## src/rtl/input_debouncer_if.sv

```systemverilog
// Signal bundle between the raw board inputs, software-visible status and the debouncer.
// The debouncer takes the slave side; whoever drives raw/clr takes the master side.
interface input_debouncer_if #(
    parameter int WIDTH = 20
);
    logic [WIDTH-1:0] raw;
    logic             clr;
    logic [WIDTH-1:0] stable;
    logic [WIDTH-1:0] rise;
    logic [WIDTH-1:0] fall;
    logic             changed;
    logic             tick;

    modport master (
        output raw,
        output clr,
        input  stable,
        input  rise,
        input  fall,
        input  changed,
        input  tick
    );

    modport slave (
        input  raw,
        input  clr,
        output stable,
        output rise,
        output fall,
        output changed,
        output tick
    );
endinterface

```

## src/rtl/input_debouncer.sv

```systemverilog
// Two-flop synchronizer plus per-bit stable-count filter for buttons and switches.
// Produces debounced levels, one-cycle edge pulses and a sticky software-clearable change flag.
module input_debouncer #(
    parameter int               WIDTH      = 20,
    parameter int               TICK_DIV   = 250000,
    parameter int               STABLE_CNT = 4,
    parameter logic [WIDTH-1:0] RESET_VAL  = '0
) (
    input  logic              clk,
    input  logic              reset,
    input_debouncer_if.slave  bus
);
    localparam int               CNT_W    = $clog2(STABLE_CNT + 1);
    localparam int               PRE_W    = (TICK_DIV > 1) ? $clog2(TICK_DIV) : 1;
    localparam logic [PRE_W-1:0] PRE_LAST = PRE_W'(TICK_DIV - 1);
    localparam logic [CNT_W-1:0] CNT_LAST = CNT_W'(STABLE_CNT - 1);

    logic [WIDTH-1:0] r_sync_meta;
    logic [WIDTH-1:0] r_sync;
    logic [PRE_W-1:0] r_pre;
    logic [CNT_W-1:0] r_cnt [WIDTH];
    logic [WIDTH-1:0] r_stable;
    logic [WIDTH-1:0] r_rise;
    logic [WIDTH-1:0] r_fall;
    logic             r_changed;

    logic             w_tick;
    logic [CNT_W-1:0] w_cnt_nxt [WIDTH];
    logic [WIDTH-1:0] w_accept;

    // With TICK_DIV == 1 the prescaler stays at 0 == PRE_LAST, so the tick is permanently high.
    assign w_tick = (r_pre == PRE_LAST);

    // Two-flop synchronizer on every raw input bit.
    always_ff @(posedge clk or posedge reset) begin
        if (reset) begin
            r_sync_meta <= '0;
            r_sync      <= '0;
        end else begin
            r_sync_meta <= bus.raw;
            r_sync      <= r_sync_meta;
        end
    end

    // Sample-tick prescaler counting 0..TICK_DIV-1.
    always_ff @(posedge clk or posedge reset) begin
        if (reset) begin
            r_pre <= '0;
        end else if (w_tick) begin
            r_pre <= '0;
        end else begin
            r_pre <= r_pre + PRE_W'(1);
        end
    end

    // Per-bit next-count and acceptance decision; a single matching sample restarts the count.
    always_comb begin
        w_accept = '0;
        for (int i = 0; i < WIDTH; i++) begin
            w_cnt_nxt[i] = r_cnt[i];
            if (w_tick) begin
                if (r_sync[i] == r_stable[i]) begin
                    w_cnt_nxt[i] = '0;
                end else if (r_cnt[i] == CNT_LAST) begin
                    w_cnt_nxt[i] = '0;
                    w_accept[i]  = 1'b1;
                end else begin
                    w_cnt_nxt[i] = r_cnt[i] + CNT_W'(1);
                end
            end else begin
                w_cnt_nxt[i] = r_cnt[i];
            end
        end
    end

    // Filter state, debounced level and the one-cycle edge pulses.
    always_ff @(posedge clk or posedge reset) begin
        if (reset) begin
            r_cnt    <= '{default: '0};
            r_stable <= RESET_VAL;
            r_rise   <= '0;
            r_fall   <= '0;
        end else begin
            r_cnt    <= w_cnt_nxt;
            r_stable <= r_stable ^ w_accept;
            r_rise   <= w_accept & r_sync;
            r_fall   <= w_accept & ~r_sync;
        end
    end

    // Sticky change flag; a flip on the same edge as clr keeps the flag set.
    always_ff @(posedge clk or posedge reset) begin
        if (reset) begin
            r_changed <= 1'b0;
        end else if (|w_accept) begin
            r_changed <= 1'b1;
        end else if (bus.clr) begin
            r_changed <= 1'b0;
        end else begin
            r_changed <= r_changed;
        end
    end

    assign bus.stable  = r_stable;
    assign bus.rise    = r_rise;
    assign bus.fall    = r_fall;
    assign bus.changed = r_changed;
    assign bus.tick    = w_tick;
endmodule

```

## src/flat_wrapper.sv

```systemverilog
// flat-port wrapper written by rule: the top's interface ports become plain ports
module input_debouncer_flat 
#(
    parameter int               WIDTH      = 20,
    parameter int               TICK_DIV   = 250000,
    parameter int               STABLE_CNT = 4,
    parameter logic [WIDTH-1:0] RESET_VAL  = '0
)
  (clk, reset, bus_raw, bus_clr, bus_stable, bus_rise, bus_fall, bus_changed, bus_tick);
  input_debouncer_if #(.WIDTH(WIDTH)) bus_i ();
  input  logic clk;
  input  logic reset;
  input wire logic [$bits(bus_i.raw)-1:0] bus_raw;
  input wire logic [$bits(bus_i.clr)-1:0] bus_clr;
  output wire logic [$bits(bus_i.stable)-1:0] bus_stable;
  output wire logic [$bits(bus_i.rise)-1:0] bus_rise;
  output wire logic [$bits(bus_i.fall)-1:0] bus_fall;
  output wire logic [$bits(bus_i.changed)-1:0] bus_changed;
  output wire logic [$bits(bus_i.tick)-1:0] bus_tick;
  assign bus_i.raw = bus_raw;
  assign bus_i.clr = bus_clr;
  assign bus_stable = bus_i.stable;
  assign bus_rise = bus_i.rise;
  assign bus_fall = bus_i.fall;
  assign bus_changed = bus_i.changed;
  assign bus_tick = bus_i.tick;
  input_debouncer #(.WIDTH(WIDTH), .TICK_DIV(TICK_DIV), .STABLE_CNT(STABLE_CNT), .RESET_VAL(RESET_VAL)) u_core (.clk(clk), .reset(reset), .bus(bus_i));
endmodule
```

## config.mk

```make
export PLATFORM = asap7
export DESIGN_NAME = input_debouncer_flat
export DESIGN_NICKNAME = d
export VERILOG_FILES = /design/src/rtl/input_debouncer_if.sv /design/src/rtl/input_debouncer.sv /design/src/flat_wrapper.sv
export SDC_FILE = /design/constraint.sdc
export NUM_CORES = 1
export LEC_CHECK = 0
export BUFFER_PORTS_ARGS = -buffer_cell BUFx4_ASAP7_75t_R
export CAP_MARGIN = 20
export CORE_UTILIZATION = 41
export CORNER = BC
export DETAILED_ROUTE_END_ITERATION = 12
export SLEW_MARGIN = 10
export SYNTH_ARGS = -nofsm -noshare
export SYNTH_HDL_FRONTEND = slang
export SYNTH_SLANG_ARGS = --single-unit
```

## constraint.sdc

```tcl
# times in ps, capacitances in fF
create_clock -name clk -period 870 [get_ports clk]
set_input_delay 174 -clock clk [delete_from_list [all_inputs] [get_ports clk]]
set_output_delay 174 -clock clk [all_outputs]
set_load 2 [all_outputs]
```

==> run_results.csv, run 1 <==
group,metric,value,unit
synth,synth-async-reset-ratio,100,%
route,drtIter0Drc,183,
clocking,clk_latency,64,ps
synth,synth_commonest_cells,"179 x DFFASRHQNx1, 152 x INVx1, 60 x AO21x1, 48 x OA21x2, 43 x AND3x1",
finish,syn_to_final_growth,22.2,%
synth,syn_area_per_cell,0.165,um^2
synth,synthCells,672,
run,max_cap_viol_count,0,
placed_design,dp_hpwl,1.17,mm
timing,hold_viol,0,
timing,finalClockSkew,4.73,ps
global_route,first_global_vias,6081,
timing,setup_viol,0,
global_route,grt_overflow,0,
route,wl_m4,140,um
route,vias,6621,
min_path,min_path_type,"register to register",
timing,worst_pin_slew,234,ps
finish,final_cell_count_no_fill,1073,
timing,slew_headroom,26.7,%
global_route,grt_max_degree,112,
worst_setup_path,setup.worst_path.start_class,"register",
finish,drive_gt1_share,22.8,%
worst_setup_path,arrival,324,ps
synth,synth_most_common_cell,"DFFASRHQNx1",
global_route,grt_pass1_wl,2.93,mm
synth,synth_area_leaders,"DFFASRHQNx1 61%, INVx1 6.0%, AO21x1 4.7%, OA21x2 4.4%, XOR2x2 3.9%",
clocking,cts_resized,0,
synth,yosysWarnings,1,
timing,max_freq,2010,MHz
worst_setup_path,critical_path_class,"register to output port",
global_route,track_usage,6.51,%
route,ant_nets,0,
synth,synth_top_area_share,61.3,%
clocking,cts_tree,"built",
placed_design,dp.cells,1040,
timing,maxSlewViolCount,0,
synth,synth_seq_area_share,61.3,%
die,die-height,18.4,um
clocking,htreeDepth,4,
route,drtPass1Iterations,4,
clocking,cts_made_buffers,17,
clocking,ctsHoldBuffers,0,
synth,synth-main-ff-cell,"DFFASRHQNx1",
timing,fin_crit_sh,57.3,%
power,p_leak,0.0621,uW
worst_setup_path,crit_path_end_kind,"output port",
route,highest_layer,"M5",
clocking,postCtsSetupBuffers,0,
route,wl_per_cell,1.65,um
timing,whs,27.2,ps
timing,tns,0,ps
synth,ys_types,30,
worst_setup_path,crit_fanout,44,
clocking,cts.path.max_buffers,2,
timing,rsz0062_at_grt,"no",
die,die-area,340,um^2
route,wl,1.77,mm
clocking,cts.sinks,179,
synth,synth_area_leader_cell,"DFFASRHQNx1",
power,power.density,3560,nW/um^2
placed_design,portBuffers,84,
finish,nets,963,
route,m2_length,714,um
die,io_pins,85,
clocking,cts_root_buffer,"BUFx4",
die,rows,60,
timing,fin_crit,498,ps
placed_design,place.gp.congestion,0.528,
worst_setup_path,crit_required,696,ps
finish,diodes,0,
die,initial_core_util,41.7,%
die,die_w,18.4,um
synth,syn_area,111,um^2
run_status,status,"complete, no violations",
power,max-vdd-ir-drop,1600,uV
route,drc,0,
die,coreArea,265,um^2
synth,ys_seq_elements,179,
route,viasPerCell,6.17,
clocking,clk_pin_slew_worst_paths,16,ps
route,wl_m3,865,um
-- layer usage --
layer	GRT usage (%)	up-vias
M1	-	2489
M2	15.6	3774
M7	0	-
M6	0	0
M5	1.86	0
M3	12.5	298
M4	2.27	60
-- cell type report --
type | instances | area [um^2]
tie cells | 179 | 7.83
clock inverters | 11 | 1.69
repair buffers | 87 | 9.13
inverters | 152 | 6.68
well taps | 120 | 3.50
flip-flops and latches | 179 | 67.9
clock buffers | 21 | 4.08
fillers | 1347 | 130
multi-input cells | 324 | 34.5
-- power breakdown --
part           internal, uW  switching [uW]  total [uW]
combinational          8.22            17.5        25.8
clock                   139             125         264
sequential              189            2.06         191
-- critical path, stage by stage, from the launching register on --
cell and delay [ps]:
DFFASRHQNx1 60, AND4x1 30, AND5x2 34, AND5x2 83, BUFx4 42
-- registers in the layout, summed over array words and instances (netlist names) --
register            flops
u_core.r_cnt           60
u_core.bus.fall        20
u_core.bus.rise        20
u_core.bus.stable      20
u_core.r_sync          20
u_core.r_sync_meta     20
u_core.r_pre           18
u_core.bus.changed      1
-- worst paths after layout --
kind | slack, ps | endpoint | start | cells after the start
setup / recovery | 372 | bus_tick | u_core.r_pre[5] | 4
hold / removal | 27 | u_core.r_sync[10] | u_core.r_sync_meta[10] | 1
setup reg to reg | 580 | u_core.r_cnt[58] | u_core.r_pre[0] | 6
hold reg to reg | 27 | u_core.r_sync[10] | u_core.r_sync_meta[10] | 1
max in group asynchronous | 625 | u_core.r_pre[12] | reset | 3
min in group asynchronous | 122 | u_core.r_sync[16] | reset | 2
-- cell usage in the layout (no fill, tap or decap), drive strengths merged --
cell type and instances:
AND5 3, NOR2 18, OAI21 6, DFFASRHQN 179
OA21 48, INV 160, NAND3 1, XOR2 27
TIEHI 179, AND2 10, AND4 41, BUF 108
CKINVDC 3, AOI21 4, NAND2 19, OR2 1
AO22 1, OR4 12, XNOR2 19, AO21 60
AND3 45, OR3 6, OR5 3
-- logic make-up after synthesis --
group,count (synthesis),share of synthesized area [%]
buffers and inverters,168,7.47
AOI/OAI and AO/OA,119,10.3
and+or+nand+nor,159,14.0
xor gates and xnor gates,46,6.84
DFF,179,61.3
other,1,0.0395
-- through the flow --
| stage | instance area (um^2) | worst slack (ps) | util (%) | power [uW] |
|---|---|---|---|---|
| 6_report | 135 | 372 | 51.0 | 481 |
| 5_1_grt | 135 | 360 | 51.0 | 497 |
| 4_1_cts | 135 | 370 | 50.9 | 485 |
| 3_5_place_dp | 129 | 439 | 48.7 | 221 |
| 3_3_place_gp | 129 | 441 | 48.7 | 221 |
| 2_1_floorplan | 118 | 359 | - | 216 |
Power figures use the tool's default switching activity.
==> run 2: changes to the inputs <==
clock period = 447 ps   (was 870 ps; I/O delays follow)
==> run_results.csv, run 2 (synthesis gave the netlist of run 1 again) <==
group,metric,value,unit
power,max-vdd-ir-drop,3240,uV
placed_design,pre_cts_slack,182,ps
worst_setup_path,crit_fanout,7,
die,rows,60,
die,die-height,18.4,um
timing,worst_pin_slew,119,ps
timing,maxSlewViolCount,0,
timing,fin_crit,329,ps
placed_design,portBuffers,84,
finish,final_util,51.0,%
route,vias,6642,
route,viasPerCell,6.18,
die,coreArea,265,um^2
clocking,clk_pin_slew_worst_paths,17,ps
die,io_pins,85,
die,initial_core_util,41.7,%
route,wl,1.82,mm
clocking,cts_made_buffers,17,
clocking,clk_latency,64,ps
finish,fillers,1352,
worst_setup_path,critical_path_class,"register to output port",
worst_setup_path,crit_path_end_kind,"output port",
timing,tns,0,ps
placed_design,dp_hpwl,1.26,mm
clocking,cts_resized,0,
worst_setup_path,crit_required,358,ps
timing,setup_viol,0,
route,wl_per_cell,1.69,um
finish,nets,966,
finish,drive_gt1_share,22.9,%
clocking,cts.path.max_buffers,2,
global_route,track_usage,6.61,%
finish,top_register,"u_core.r_cnt",
run_status,status,"complete, no violations",
min_path,min_path_type,"primary input to register",
power,p_leak,0.0620,uW
global_route,grt_overflow,0,
timing,fin_ws,118,ps
clocking,cts_root_buffer,"BUFx4",
route,drc,0,
global_route,first_global_vias,6085,
timing,fin_crit_sh,73.6,%
clocking,postCtsSetupBuffers,0,
timing,hold_viol,0,
clocking,ctsHoldBuffers,0,
worst_setup_path,setup.worst_path.start_class,"register",
finish,diodes,0,
finish,largest_reg_flops,60,
route,ant_nets,0,
timing,slew_headroom,62.8,%
timing,max_freq,3040,MHz
worst_setup_path,arrival,239,ps
timing,finalClockSkew,5.47,ps
route,drtIter0Drc,146,
finish,final_cell_mix,"179 x DFFASRHQNx1, 179 x TIEHIx1, 151 x INVx1",
clocking,htreeDepth,4,
die,die_w,18.4,um
global_route,grt_pass1_wl,2.96,mm
placed_design,place.gp.congestion,0.533,
route,drtPass1Iterations,4,
finish,syn_to_final_growth,22.1,%
global_route,grt_max_degree,56,
power,power.density,6800,nW/um^2
clocking,cts.sinks,179,
die,die-area,340,um^2
timing,rsz0062_at_grt,"no",
clocking,cts_tree,"built",
run,max_cap_viol_count,0,
-- run 2: path summary, 6_finish.rpt --
check / slack (ps) / cells after the start / from / to
worst max-delay path: 118 / 4 / u_core.r_pre[5] / bus_tick
worst min-delay path: 28 / 1 / bus_raw[16] / u_core.r_sync_meta[16]
worst max register to register: 172 / 6 / u_core.r_pre[5] / u_core.bus.stable[9]
worst min register to register: 29 / 1 / u_core.r_sync_meta[6] / u_core.r_sync[6]
max in group asynchronous: 302 / 3 / reset / u_core.bus.fall[5]
min in group asynchronous: 47 / 2 / reset / u_core.bus.fall[18]
-- run 2: cell type report --
cell class,instances,area (um^2),share of cell area [%]
timing repair buffer,90,9.21,6.82
sequential,179,67.9,50.2
tie,179,7.83,5.79
clock inverter,12,1.78,1.32
multi-input combinational,324,34.5,25.5
clock buffer,19,3.78,2.79
tap,120,3.50,2.59
inverter,152,6.68,4.94
-- run 2: critical path, cell delays in order, from the launching register on --
cell and delay [ps]:
DFFASRHQNx1 61, AND4x1 29, AND5x2 34, AND5x2 30
BUFx4 20
-- run 2: per-layer routing --
layer / global-route usage (%) / vias to the layer above / wire, um
M5: 1.94 / 0 / 52
M1: - / 2496 / -
M7: 0 / - / 0
M6: 0 / 0 / 0
M2: 16.0 / 3785 / 739
M3: 12.6 / 295 / 883
M4: 2.19 / 66 / 140
-- run 2: where the power goes --
| part | total, uW | switching, uW | internal [uW] |
|---|---|---|---|
| Clock | 497 | 242 | 255 |
| Combinational | 50.1 | 34.4 | 15.7 |
| Sequential | 372 | 4.02 | 368 |
| Total | 919 | 280 | 639 |
-- run 2: through the flow --
stage,hold WS (ps),cells,total power (uW),area [um^2]
2_1_floorplan,30.8,850,421,118
3_3_place_gp,30.9,1044,431,130
3_5_place_dp,31.1,1044,431,130
4_1_cts,26.2,1075,929,135
5_1_grt,23.4,1075,949,135
6_report,27.6,1075,919,135
==> run 3: changes to the inputs <==
clock period = 328 ps   (was 447 ps; I/O delays follow)
==> run_results.csv, run 3 (synthesis gave the netlist of run 1 again) <==
group,metric,value,unit
clocking,clk_pin_slew_worst_paths,16,ps
route,wl,1.82,mm
timing,fin_crit_sh,96.4,%
global_route,grt_overflow,0,
placed_design,dp_hpwl,1.28,mm
min_path,min_path_type,"primary input to register",
worst_setup_path,crit_required,262,ps
timing,setup_viol,0,
die,die-height,18.4,um
timing,tns,0,ps
route,drtPass1Iterations,4,
worst_setup_path,cp_num_buf_inv,1,
clocking,htreeDepth,4,
worst_setup_path,worstPathCellList,"AND4x1 -> AND5x2 -> AND5x2 -> BUFx4",
timing,finalClockSkew,5.72,ps
worst_setup_path,critical_path_class,"register to output port",
finish,drive_gt1_share,24.1,%
die,io_pins,85,
worst_setup_path,timing.rr.start,"u_core.r_pre[8]",
timing,hold_viol,0,
power,power.density,9370,nW/um^2
timing,slew_headroom,54.1,%
finish,largest_reg_flops,60,
clocking,cts_root_buffer,"BUFx4",
min_path,min_from,"bus_raw[1]",
die,rows,60,
clocking,cts_resized,0,
placed_design,dp.cells,1047,
finish,syn_to_final_growth,24.3,%
worst_setup_path,crit_family,"simple AND/OR/NAND/NOR gates",
worst_setup_path,crit_path_end_kind,"output port",
worst_setup_path,cpPeakStageDelay,57,ps
die,coreArea,265,um^2
placed_design,placed_cell_area,130,um^2
finish,stdcell_area,138,um^2
route,ant_nets,0,
clocking,clk_latency,66,ps
run,max_cap_viol_count,0,
placed_design,place.gp.congestion,0.530,
clocking,cts.path.max_buffers,2,
finish,diodes,0,
die,initial_core_util,41.7,%
worst_setup_path,crit_fanout,9,
timing,max_freq,3160,MHz
route,wl_per_cell,1.67,um
timing,rsz0062_at_grt,"no",
route,vias,6652,
route,viasPerCell,6.10,
route,drc,0,
finish,nets,980,
route,drtIter0Drc,205,
clocking,cts_made_buffers,17,
timing,fin_crit,316,ps
finish,final_cell_count_no_fill,1090,
run_status,status,"complete, no violations",
timing,maxSlewViolCount,0,
die,die-area,340,um^2
worst_setup_path,crit_top_cell,"AND5x2",
worst_setup_path,arrival,251,ps
clocking,cts_tree,"built",
clocking,cts.sinks,179,
global_route,grt_pass1_wl,3.00,mm
timing,worst_pin_slew,147,ps
worst_setup_path,critPathLaunch,"u_core.r_pre[8]",
die,die_w,18.4,um
finish,final_cell_mix,"179 x DFFASRHQNx1, 179 x TIEHIx1, 151 x INVx1",
worst_setup_path,crit_slowest_cell,"DFFASRHQNx1",
power,p_leak,0.0631,uW
placed_design,portBuffers,84,
global_route,grt_max_degree,54,
finish,top_register,"u_core.r_cnt",
power,max-vdd-ir-drop,5230,uV
global_route,track_usage,6.68,%
worst_setup_path,setup.worst_path.start_class,"register",
global_route,first_global_vias,6207,
run 3: cell count changes in the layout (fill, tap and decap cells not counted), moves of 3 or more:
cell          change
INVx3             -3
CKINVDCx8         +3
BUFx2             +9
BUFx3             +6
CKINVDCx6p67      +4
run 3: power by group:
part	total (uW)	leakage, uW	internal, uW	switching [uW]
Clock	712	0.00477	334	378
Combinational	71.1	0.0397	23.5	47.6
Sequential	507	0.0187	501	5.49
Total	1290	0.0631	858	431
run 3: worst paths after layout:
check / to / slack [ps] / cells past startpoint
worst max-delay path: bus_tick / 12 / 4
worst min-delay path: u_core.r_sync_meta[1] / 4 / 1
worst max register to register: u_core.bus.fall[0] / 73 / 6
worst min register to register: u_core.r_sync[11] / 28 / 1
max in group asynchronous: u_core.bus.stable[12] / 215 / 3
min in group asynchronous: u_core.bus.stable[16] / 6 / 2
run 3: cell type report:
cell class / instances / area, um^2
tap: 120 / 3.50
timing repair buffer: 104 / 10.2
multi-input combinational: 324 / 34.5
sequential: 179 / 67.9
clock buffer: 17 / 3.37
clock inverter: 15 / 3.59
tie: 179 / 7.83
fill: 1362 / 127
inverter: 152 / 6.69
run 3: what timing repair did:
action	in CTS	in global routing
endpoints found under the setup margin	0	1
setup buffers	0	2
hold endpoints to repair	0	9
hold buffers	0	9
run 3: per-stage QoR:
stage | setup WS, ps | hold WS, ps | power, uW | util, %
floorplan | 89.5 | 30.8 | 572 | -
global placement | 72.6 | 30.9 | 588 | 49.0
detailed placement | 70.3 | 31.2 | 588 | 49.0
CTS | 2.14 | 1.26 | 1300 | 51.6
global route | 2.41 | 0.00538 | 1330 | 51.9
finish | 11.9 | 3.59 | 1290 | 51.9
run 3: metal layers:
metal	share of wire (%)	GRT usage, %	wire length, um	up-vias
M2	40	15.3	722	3811
M5	2.9	1.86	53	2
M4	6.8	2.36	123	60
M1	-	-	-	2522
M3	51	13.4	920	257
M6	0	0	0	0
M7	0	0	0	-
run 3: worst register-to-register path, stage by stage, from the launching register on:
cell and delay [ps]:
DFFASRHQNx1 57, AND4x1 26, AND5x2 34, AND5x2 41, BUFx3 33, AND3x1 34, AND2x2 16
